[src/rtl/mem_arbiter.sv]
// Arbiter sharing one backing-memory port between the icache refill port and the dcache port.
// Grants are held for a full read burst or a single write beat, with an idle bubble between grants.
module mem_arbiter #(
    parameter int unsigned BURST_LEN   = 4,
    parameter int unsigned DC_PRIORITY = 0
) (
    input  logic        clk,
    input  logic        rst,
    input  logic        ic_req,
    input  logic [31:0] ic_addr,
    output logic [31:0] ic_rdata,
    output logic        ic_ready,
    input  logic        dc_req,
    input  logic        dc_we,
    input  logic [31:0] dc_addr,
    input  logic [31:0] dc_wdata,
    output logic [31:0] dc_rdata,
    output logic        dc_ready,
    output logic        mem_req,
    output logic        mem_we,
    output logic [31:0] mem_addr,
    output logic [31:0] mem_wdata,
    input  logic [31:0] mem_rdata,
    input  logic        mem_ready,
    output logic        grant_ic,
    output logic        grant_dc
);

    localparam int unsigned CNT_W = $clog2(BURST_LEN);

    typedef enum logic [1:0] {
        IDLE   = 2'd0,
        GNT_IC = 2'd1,
        GNT_DC = 2'd2
    } state_t;

    state_t             state_q, state_d;
    logic [CNT_W-1:0]   beat_cnt_q, beat_cnt_d;
    logic               last_dc_q, last_dc_d;
    logic               own_req;
    logic               burst_done;

    // Owner's request and end-of-grant condition for the current beat
    always_comb begin
        own_req    = 1'b0;
        burst_done = 1'b0;
        if (state_q == GNT_IC) begin
            own_req    = ic_req;
            burst_done = mem_ready && (beat_cnt_q == CNT_W'(BURST_LEN - 1));
        end else if (state_q == GNT_DC) begin
            own_req    = dc_req;
            burst_done = mem_ready && ((beat_cnt_q == CNT_W'(BURST_LEN - 1)) || dc_we);
        end
    end

    // Next-state: arbitration in IDLE, release on completion or abort
    always_comb begin
        state_d    = state_q;
        beat_cnt_d = beat_cnt_q;
        last_dc_d  = last_dc_q;
        case (state_q)
            IDLE: begin
                if (ic_req && dc_req) begin
                    state_d = ((DC_PRIORITY != 0) || !last_dc_q) ? GNT_DC : GNT_IC;
                end else if (ic_req) begin
                    state_d = GNT_IC;
                end else if (dc_req) begin
                    state_d = GNT_DC;
                end
            end
            GNT_IC, GNT_DC: begin
                if (!own_req || burst_done) begin
                    state_d    = IDLE;
                    beat_cnt_d = '0;
                    last_dc_d  = (state_q == GNT_DC);
                end else if (mem_ready) begin
                    beat_cnt_d = beat_cnt_q + CNT_W'(1);
                end
            end
            default: begin
                state_d    = IDLE;
                beat_cnt_d = '0;
            end
        endcase
    end

    always_ff @(posedge clk or posedge rst) begin
        if (rst) begin
            state_q    <= IDLE;
            beat_cnt_q <= '0;
            last_dc_q  <= 1'b1;
        end else begin
            state_q    <= state_d;
            beat_cnt_q <= beat_cnt_d;
            last_dc_q  <= last_dc_d;
        end
    end

    // Memory-port mux follows the registered owner; aborting owner gets no ready
    always_comb begin
        mem_req   = 1'b0;
        mem_we    = 1'b0;
        mem_addr  = '0;
        mem_wdata = '0;
        ic_ready  = 1'b0;
        dc_ready  = 1'b0;
        case (state_q)
            GNT_IC: begin
                mem_req  = ic_req;
                mem_addr = ic_addr;
                ic_ready = ic_req && mem_ready;
            end
            GNT_DC: begin
                mem_req   = dc_req;
                mem_we    = dc_we;
                mem_addr  = dc_addr;
                mem_wdata = dc_wdata;
                dc_ready  = dc_req && mem_ready;
            end
            default: begin
                mem_req = 1'b0;
            end
        endcase
    end

    assign grant_ic = (state_q == GNT_IC);
    assign grant_dc = (state_q == GNT_DC);
    assign ic_rdata = mem_rdata;
    assign dc_rdata = mem_rdata;

endmodule

[config.mk]
export PLATFORM = ihp-sg13g2
export DESIGN_NAME = mem_arbiter
export DESIGN_NICKNAME = d
export VERILOG_FILES = /design/src/rtl/mem_arbiter.sv
export SDC_FILE = /design/constraint.sdc
export NUM_CORES = 1
export LEC_CHECK = 0
export BUFFER_PORTS_ARGS = -buffer_cell sg13g2_buf_2
export CAP_MARGIN = 20
export CORE_ASPECT_RATIO = 1.25
export CORE_MARGIN = 24
export CORE_UTILIZATION = 27
export CTS_CLUSTER_SIZE = 4
export DETAILED_ROUTE_END_ITERATION = 8
export PLACE_DENSITY = 0.82
export SLEW_MARGIN = 10
export SYNTH_ARGS = -nofsm -noshare
export SYNTH_HDL_FRONTEND = slang
export SYNTH_SLANG_ARGS = --single-unit
[constraint.sdc]
create_clock -name clk -period 1 [get_ports clk]
set_input_delay 0.1 -clock clk [delete_from_list [all_inputs] [get_ports clk]]
set_output_delay 0.1 -clock clk [all_outputs]
set_load 0.1 [all_outputs]
After elaboration in Yosys (flattened, before gate mapping). Index checks and enable logic that the tools add are counted. W data, S select, Z words.

Mux-type cells: 19. $add $sub $neg: 1. Reduce and logical (&&, ||, !) cells: 13. Eq/ne operators: 6. Bitwise operators: 1.

Operators by type and width (count): $pmux W32 S2 (1); $mux W32 (1); $mux W2 (7); $pmux W2 S2 (2); $mux W1 (7); $reduce_and A2 Y1 (3); $logic_and A1 B1 Y1 (5); $eq A2 B2 Y1 const B (2); $ne A4 B4 Y1 const B (1); $ne A3 B3 Y1 const B (1); $add A2 B1 Y2 const B (1); $eq A2 B1 Y1 const B (1); $logic_not A2 Y1 (1); $logic_or A1 B1 Y1 (2); $ne A2 B2 Y1 const B (1); $pmux W1 S2 (1); $reduce_or A2 Y1 (1); $logic_not A1 Y1 (1); $not A1 Y1 (1).

Flip-flop bits (word level): 5. Output and inout bits: 134. Input bits: 134. Logic and storage cells: 43.

Depth between registers and ports, before layout. Gate-level depths: netlist (run 1).

Word-level depth: 8. Gate-level depth with buffers: 6. Mapped depth without buffers: 5.

Worst setup path before layout (run 1). OpenSTA, ideal clock, no wires.

Path kind: reg-to-output. Start point: reg state_q[0]. End point: out mem_addr[20]. Path buffers: 3. Slack: -271 ps. Cell stages (with the launch flop): 7. Required time: 900 ps. Arrival time: 1171 ps. Cells stage by stage: dfrbpq_1 -> buf_4 -> nor2b_1 -> buf_2 -> buf_2 -> a22oi_1 -> inv_1.

Cells in the longest elaborated chain, start to end: 2. Elaborated cells between the ends (all ways): 3. Classes of those cells: 2 x eq/ne; 1 x mux.

Ends and longest elaborated chain: start: declaration (line 37) `state_t state_q, state_d;`; start signal: assignment (line 93) `state_q <= state_d;`; $eq A2 B1 Y1; via grant_ic (line 25) `output logic grant_ic,`; $pmux W32 S2 (line 107) `case (state_q)`; end: declaration (line 21) `output logic [31:0] mem_addr,`.

The timed path passes the listed nets, and every way through them passes these cells.

Worst setup path after layout (run 1).
Start point: reg state_q[1]. End point: out mem_addr[30].

Cells in the longest elaborated chain, start to end: 2. Elaborated cells between the ends (all ways): 3. Classes of those cells: 2 x eq/ne; 1 x mux.

Ends and longest elaborated chain (line): $eq A2 B2 Y1 or $eq A2 B1 Y1 (tied branches) (107); $pmux W32 S2 (*) (107).

Every way passes the cells marked *; elsewhere a longest branch is shown, timed or not.

==> impl_metrics.csv, run 1 <==
group,metric,value,unit
critical_path,startpoint_type,"register",
timing,setup_viol_count_final,69,
synthesis,synth_fp_nets,351,
critical_path,path_depth,6,
detailed_routing,drcViolationCount,0,
timing,whs,106,ps
timing,clock.fmax,925,MHz
timing,worstMarginPinSlew,201,ps
synthesis,avgSynthCellArea,9.30,um^2
grt,grt_max_degree,9,
clock_tree,cts_tree,"built",
timing,rsz0062_at_grt,"yes",
grt,grt_usage,0.0972,
placed_design,gp_congestion,0.622,
critical_path,crit_slowest_cell,"dfrbpq_2",
timing,hold_violations,0,
critical_path,crit_type,"register to output pin",
critical_path,crit_family,"buffers and inverters",
layout,layout.nets,482,
detailed_routing,via_per_inst,5.41,
clock_tree,numCtsBuffers,3,
critical_path,crit_start,"state_q[1]",
grt,grt_antenna_before_repair,0,
hold_path,hold_path_class,"input pin to register",
synthesis,syn_area,0.00202,mm^2
placed_design,placed_cell_area,0.00577,mm^2
layout,drive_above_1_share,0.775,
floorplanning,std_cell_rows,24,
layout,antenna_cells,0,
synthesis,netlist_instances,217,
critical_path,cpPeakStageDelay,190,ps
critical_path,path_max_fanout,7,
critical_path,crit_chain,"nor2b_2, buf_8, buf_16, a22oi_1, inv_2, buf_16",
run_status,status,"finished, violations left",
grt,grt_pass1_wl,18100,um
critical_path,cp.buffers_inverters,4,
timing,finalClockSkew,2.43,ps
grt,first_global_vias,1910,
layout,mostFrequentLayoutCells,"buf_2, buf_16, a22oi_1, and2_2, inv_2",
placed_design,portBuffers,171,
detailed_routing,vias,1877,
clock_tree,htreeDepth,1,
layout,final_area,0.00627,mm^2
pwr,p_per_area,778,mW/mm^2
layout,synthToLayoutAreaGrowth,211,%
critical_path,cp_common_cell,"buf_16",
synthesis,yosys_warnings,1,
detailed_routing,first_iter_violations,188,
clock_tree,cts-root-buf,"buf_4",
floorplanning,die_w,125,um
floorplanning,num_io_pins,268,
critical_path,worstSetupEndpointType,"output pin",
timing,finalCritPeriodShare,1.08,
floorplanning,core-area,0.00701,mm^2
clock_tree,clkLatencyLatePin,160,ps
placed_design,dpl.hpwl,11800,um
timing,relSlewSlack,0.920,
detailed_routing,ant_nets,0,
detailed_routing,routedWlPerCell,38.7,um
pwr,p_leak,188,nW
timing,slew_viol_final,0,
timing,period_needed,1080,ps
timing,fin_ws,-80.8,ps
clock_tree,clock_path_buffers,2,
detailed_routing,finalWirelength,13400,um
critical_path,worst_r2r_startpoint,"state_q[1]",
grt,overflow,0,
clock_tree,cts_hold_buf,0,
floorplanning,dieHeight,145,um
critical_path,ff2ff_path_depth,8,
pwr,ir_drop,6.07,mV
detailed_routing,dr.pass1.iters,4,
pwr,power.total,4.88,mW
run,maxCapViolCount,0,
synthesis,ys_types,22,
critical_path,worst-endpoint-arrival,980,ps
critical_path,crit_end,"mem_addr[30]",
clock_tree,clock_sinks,5,
synthesis,seq_area_frac_synth,0.121,
clock_tree,clkSlewWorstSetupHoldPaths,30,ps
critical_path,crit_required,900,ps
timing,fin_setup_tns,-2980,ps
layout,layout.cells.most_common,"buf_2",
critical_path,r2r_end,"beat_cnt_q[0]",
critical_path,rrSetupSlack,-20,ps
timing,drv_fanout,0,
floorplanning,initial_core_util,0.288,
floorplanning,dieArea,0.0181,mm^2
synthesis,ys_ff_latch,5,
floorplanning,tap_cells,0,
run_status,violations,"negative setup slack",
-- cells by family (layout without fill, tap and decap cells) --
group / after synthesis / after routing / share of synthesized area
compound gates: 45 / 45 / 0.234
flops: 5 / 5 / 0.121
simple gates: 50 / 50 / 0.229
buf+inv: 116 / 246 / 0.408
xor+xnor: 1 / 1 / 0.00720
-- cell type report --
| type | count | area, um^2 |
|---|---|---|
| multi-input combinational | 96 | 1020 |
| clock inverter | 1 | 5.44 |
| timing repair buffer | 203 | 4650 |
| fill | 175 | 744 |
| clock buffer | 3 | 43.5 |
| inverter | 39 | 298 |
| sequential | 5 | 249 |
-- routing by layer --
layer,global-route usage,vias up,share of wire,wire (um)
Metal2,0.254,886,0.53,7070
Metal1,-,888,-,-
Metal4,0.00954,0,0.046,621
Metal3,0.139,103,0.43,5750
Metal5,0,-,0,0
-- cell usage after synthesis --
library cell	count	area share
a21oi_1	3	0.013
and2_2	1	0.0054
dfrbpq_1	5	0.12
inv_1	39	0.11
and3_1	2	0.013
buf_8	1	0.012
nand2_1	2	0.0072
nor2b_1	3	0.013
xnor2_1	1	0.0072
nand2b_1	3	0.013
nor2_1	3	0.011
buf_2	7	0.031
a22oi_1	33	0.18
nand3_1	1	0.0045
buf_4	3	0.022
nor4_1	1	0.0054
and2_1	32	0.14
o21ai_1	8	0.036
a221oi_1	1	0.0072
nand3b_1	1	0.0063
nor2b_2	1	0.0063
buf_1	66	0.24
-- worst min path at each step --
stage	startpoint	depth (start not counted)	endpoint	slack (ps)
final	ic_req	2	state_q[1]	110
after CTS	ic_req	2	state_q[1]	90
after global routing	ic_req	2	state_q[1]	120
after detailed placement	mem_rdata[10]	0	dc_rdata[10]	200
after floorplan	ic_req	1	state_q[1]	180
after global placement	mem_rdata[10]	0	dc_rdata[10]	200
-- power by group --
group	total, mW	internal, mW	switching, mW
Clock	0.168	0.112	0.0562
Combinational	4.34	2.10	2.24
Sequential	0.372	0.345	0.0267
-- stage by stage --
stage | instances | utilization | setup WS, ps
finish | 347 | 0.894 | -80.8
floorplan | 217 | - | -74.9
global placement | 334 | 0.823 | 28.3
detailed placement | 334 | 0.823 | -56.9
CTS | 341 | 0.875 | -80.5
global route | 347 | 0.894 | -140
-- registers in the layout, summed over array words and instances, names as in the netlist --
signal	count
state_q	2
last_dc_q	1
beat_cnt_q	2
-- timing repair --
| item | CTS | global route |
|---|---|---|
| pin swaps | 63 | 13 |
| setup endpoints to repair | 69 | 73 |
| resized for setup | 61 | 10 |
| endpoints found under the hold margin | 0 | 0 |
| setup buffers | 3 | 6 |
Power figures use the tool's default switching activity.
==> inputs of run 2 (changes only) <==
--- a/config.mk
+++ b/config.mk
@@ -14,5 +14,4 @@
 export DETAILED_ROUTE_END_ITERATION = 8
 export PLACE_DENSITY = 0.82
-export SLEW_MARGIN = 10
 export SYNTH_ARGS = -nofsm -noshare
 export SYNTH_HDL_FRONTEND = slang
==> constraint.sdc (replaced) <==
create_clock -name clk -period 1 [get_ports clk]
set_input_delay 0.1 -clock clk [delete_from_list [all_inputs] [get_ports clk]]
set_output_delay 0.1 -clock clk [all_outputs]
set_load 0.005 [all_outputs]
==> impl_metrics.csv, run 2 (synthesized netlist as in run 1, its figures left out) <==
group,metric,value,unit
run_status,status,"finished, violations left",
run_status,violations,"negative setup slack",
placed_design,placed_cell_area,0.00322,mm^2
timing,slew_viol_final,0,
clock_tree,clkLatencyLatePin,160,ps
clock_tree,clock_sinks,5,
placed_design,portBuffers,171,
grt,grt_max_degree,9,
floorplanning,num_io_pins,268,
placed_design,gp_congestion,0.586,
clock_tree,cts_tree,"built",
detailed_routing,drcViolationCount,0,
floorplanning,dieArea,0.0181,mm^2
timing,setup_viol_count_final,33,
critical_path,r2r_end,"beat_cnt_q[0]",
timing,hold_violations,0,
clock_tree,clkSlewWorstSetupHoldPaths,30,ps
timing,finalCritPeriodShare,1.04,
critical_path,path_max_fanout,4,
pwr,p_per_area,523,mW/mm^2
timing,whs,128,ps
hold_path,min_from,"ic_req",
floorplanning,core-area,0.00701,mm^2
detailed_routing,ant_nets,0,
grt,grt_pass1_wl,13700,um
grt,first_global_vias,1742,
layout,n_fill_cell,411,
timing,clock.fmax,964,MHz
timing,finalClockSkew,1.39,ps
critical_path,worst_r2r_startpoint,"state_q[1]",
pwr,p_leak,243,nW
detailed_routing,routedWlPerCell,29.3,um
grt,grt_antenna_before_repair,0,
layout,reg.largest.list,"beat_cnt_q: 2 flops, state_q: 2 flops, last_dc_q: 1 flops",
layout,layout.cells.most_common,"buf_2",
detailed_routing,dr.pass1.iters,4,
timing,relSlewSlack,0.936,
layout,layout.nets,485,
pwr,ir_drop,2.73,mV
floorplanning,die_w,125,um
clock_tree,clock_path_buffers,2,
layout,drive_above_1_share,0.586,
hold_path,hold_path_class,"input pin to register",
critical_path,startpoint_type,"register",
clock_tree,cts_hold_buf,0,
pwr,power.total,1.98,mW
critical_path,worst-endpoint-arrival,940,ps
detailed_routing,first_iter_violations,72,
floorplanning,dieHeight,145,um
timing,drv_fanout,0,
hold_path,min_to,"state_q[1]",
critical_path,ff2ff_path_depth,7,
hold_path,hold_depth,2,
layout,synthToLayoutAreaGrowth,87.6,%
grt,grt_usage,0.0706,
layout,mostFrequentLayoutCells,"buf_2, inv_1, a22oi_1, and2_1, buf_1",
clock_tree,cts-root-buf,"buf_4",
layout,final_area,0.00378,mm^2
run,maxCapViolCount,0,
floorplanning,tap_cells,0,
floorplanning,initial_core_util,0.288,
floorplanning,std_cell_rows,24,
grt,overflow,0,
timing,rsz0062_at_grt,"yes",
clock_tree,htreeDepth,1,
critical_path,rrSetupSlack,-30,ps
layout,antenna_cells,0,
timing,period_needed,1040,ps
timing,worstMarginPinSlew,160,ps
critical_path,worstSetupEndpointType,"output pin",
detailed_routing,finalWirelength,10300,um
critical_path,crit_type,"register to output pin",
detailed_routing,vias,1695,
critical_path,crit_required,900,ps
clock_tree,numCtsBuffers,3,
timing,fin_ws,-37.3,ps
detailed_routing,via_per_inst,4.84,
placed_design,dpl.hpwl,9010,um
==> run 2: cell count changes in the layout (fill, tap and decap cells not counted), sizes merged <==
| cell | before | now |
|---|---|---|
| buf | 206 | 209 |
==> run 2: final cells by class <==
type | count | area [um^2] | area share
sequential | 5 | 249 | 0.0657
clock inverter | 1 | 5.44 | 0.00144
timing repair buffer | 206 | 2310 | 0.611
inverter | 39 | 212 | 0.0561
clock buffer | 3 | 43.5 | 0.0115
multi-input combinational | 96 | 963 | 0.255
==> run 2: per-layer routing <==
metal | wire (um) | GRT usage | up-vias
Metal1 | - | - | 898
Metal2 | 6050 | 0.186 | 743
Metal3 | 3860 | 0.0977 | 54
Metal4 | 349 | 0.00903 | 0
Metal5 | 0 | 0 | -
==> run 2: where the power goes <==
part	total [mW]	switching, mW	internal [mW]
clock network	0.168	0.0554	0.112
registers	0.369	0.0244	0.345
logic	1.44	0.558	0.885
==> run 2: what timing repair did <==
action,4_1_cts,5_1_grt
resized for setup,21,24
endpoints found under the setup margin,52,71
pin swaps,6,53
setup buffers,7,4
==> run 2: through the flow <==
step	util	setup TNS (ps)	cells	worst slack, ps
global route	0.540	-4900	350	-112
global placement	0.459	0	335	36.4
finish	0.540	-736	350	-37.3
detailed placement	0.459	0	335	9.11
CTS	0.491	-170	346	-19.6
floorplan	-	0	217	168
==> run 2: worst max-delay path by stage <==
stage	slack, ps	startpoint	end
after floorplan	170	state_q[1]	last_dc_q
after CTS	-20	state_q[1]	mem_wdata[30]
after global placement	40	state_q[1]	last_dc_q
after detailed placement	9	state_q[0]	mem_addr[6]
final	-40	state_q[1]	mem_wdata[13]
after global routing	-110	state_q[1]	mem_wdata[18]
==> run 2: worst max-delay path: stages (launching register included) <==
cell	delay, ps
dfrbpq_2	190
nor2b_2	150
buf_8	120
buf_16	80
buf_16	60
and2_1	80
buf_2	80
==> inputs of run 3 (changes only) <==
- clock period: 1 -> 1.1 ns (I/O delays scaled with it)
==> impl_metrics.csv, run 3 (synthesized netlist as in run 1, its figures left out) <==
group,metric,value,unit
grt,overflow,0,
detailed_routing,vias,1664,
grt,first_global_vias,1697,
critical_path,worstSetupEndpointType,"output pin",
critical_path,crit_required,990,ps
pwr,p_leak,256,nW
layout,antenna_cells,0,
timing,period_needed,1030,ps
clock_tree,clock_sinks,5,
timing,relSlewSlack,0.940,
clock_tree,cts-root-buf,"buf_4",
timing,finalClockSkew,1.62,ps
clock_tree,clkSlewWorstSetupHoldPaths,30,ps
clock_tree,cts_tree,"built",
detailed_routing,finalWirelength,9710,um
grt,grt_usage,0.0682,
layout,reg.largest.list,"beat_cnt_q: 2 flops, state_q: 2 flops, last_dc_q: 1 flops",
clock_tree,numCtsBuffers,3,
layout,seqCellArea,249,um^2
detailed_routing,dr.pass1.iters,4,
clock_tree,clock_path_buffers,2,
timing,hold_violations,0,
floorplanning,die_w,125,um
timing,finalCritPeriodShare,0.938,
placed_design,place_ws,98.6,ps
layout,synthToLayoutAreaGrowth,63.8,%
critical_path,path_max_fanout,6,
detailed_routing,via_per_inst,4.89,
detailed_routing,ant_nets,0,
clock_tree,cts_hold_buf,0,
floorplanning,initial_core_util,0.288,
placed_design,dpl.hpwl,8960,um
grt,grt_pass1_wl,13300,um
critical_path,cpPeakStageDelay,190,ps
layout,multi_input_area,954,um^2
clock_tree,clkLatencyLatePin,160,ps
critical_path,startpoint_type,"register",
timing,worstMarginPinSlew,151,ps
timing,setup_viol_count_final,0,
pwr,ir_drop,2.97,mV
layout,layout.nets,475,
layout,mostFrequentLayoutCells,"buf_2, inv_1, a22oi_1, and2_1, buf_1",
pwr,p_per_area,444,mW/mm^2
critical_path,crit_family,"buffers and inverters",
pwr,power.total,1.47,mW
critical_path,crit_type,"register to output pin",
floorplanning,std_cell_rows,24,
timing,fin_ws,68.4,ps
detailed_routing,drcViolationCount,0,
detailed_routing,first_iter_violations,90,
critical_path,crit_slowest_cell,"dfrbpq_2",
floorplanning,tap_cells,0,
detailed_routing,routedWlPerCell,28.6,um
critical_path,crit_chain,"nor2b_2, buf_8, buf_1, and3_1, buf_2",
timing,slew_viol_final,0,
run,maxCapViolCount,0,
placed_design,gp_congestion,0.595,
hold_path,hold_path_class,"input pin to register",
timing,clock.fmax,969,MHz
clock_tree,htreeDepth,1,
layout,drive_above_1_share,0.562,
placed_design,portBuffers,171,
layout,n_fill_cell,458,
critical_path,worst-endpoint-arrival,920,ps
floorplanning,num_io_pins,268,
run_status,status,"complete, no violations",
layout,layout.cells.most_common,"buf_2",
grt,grt_antenna_before_repair,0,
floorplanning,dieArea,0.0181,mm^2
floorplanning,dieHeight,145,um
critical_path,cp.buffers_inverters,3,
floorplanning,core-area,0.00701,mm^2
grt,grt_max_degree,9,
timing,drv_fanout,0,
[run 3: timing repair]
| item | 4_1_cts | 5_1_grt |
|---|---|---|
| setup buffers | 0 | 2 |
| resized for setup | 6 | 12 |
| setup endpoints to repair | 23 | 58 |
[run 3: final cells by class]
class,instances,area share
timing repair buffer,196,0.557
multi-input combinational,96,0.289
sequential,5,0.0752
inverter,39,0.0643
clock buffer,3,0.0132
clock inverter,1,0.00165
[run 3: worst paths after layout]
path	from	end	slack, ps	depth (start not counted)
setup / recovery	state_q[1]	dc_ready	70	5
hold / removal	ic_req	state_q[1]	110	2
setup reg to reg	state_q[1]	beat_cnt_q[0]	160	6
hold reg to reg	beat_cnt_q[1]	beat_cnt_q[1]	340	2
max in group asynchronous	rst	beat_cnt_q[0]	820	2
min in group asynchronous	rst	state_q[0]	250	2
[run 3: per-layer routing]
layer	routed length (um)	global-route usage	vias to the layer above
Metal1	-	-	874
Metal2	5620	0.179	731
Metal3	3760	0.0949	59
Metal4	336	0.00903	0
Metal5	0	0	-
[run 3: per-stage QoR]
step	TNS [ps]	hold slack [ps]	instances	utilization	cell area [um^2]
6_report	0	115	340	0.471	3300
5_1_grt	-5.70	146	340	0.471	3300
4_1_cts	0	119	338	0.462	3240
3_5_place_dp	0	220	334	0.452	3170
3_3_place_gp	0	220	334	0.452	3170
2_1_floorplan	0	191	217	-	2020
[run 3: power breakdown]
part	total (mW)	internal, mW	switching [mW]
combinational	0.982	0.546	0.436
clock	0.148	0.102	0.0460
sequential	0.337	0.314	0.0236
total	1.47	0.961	0.505
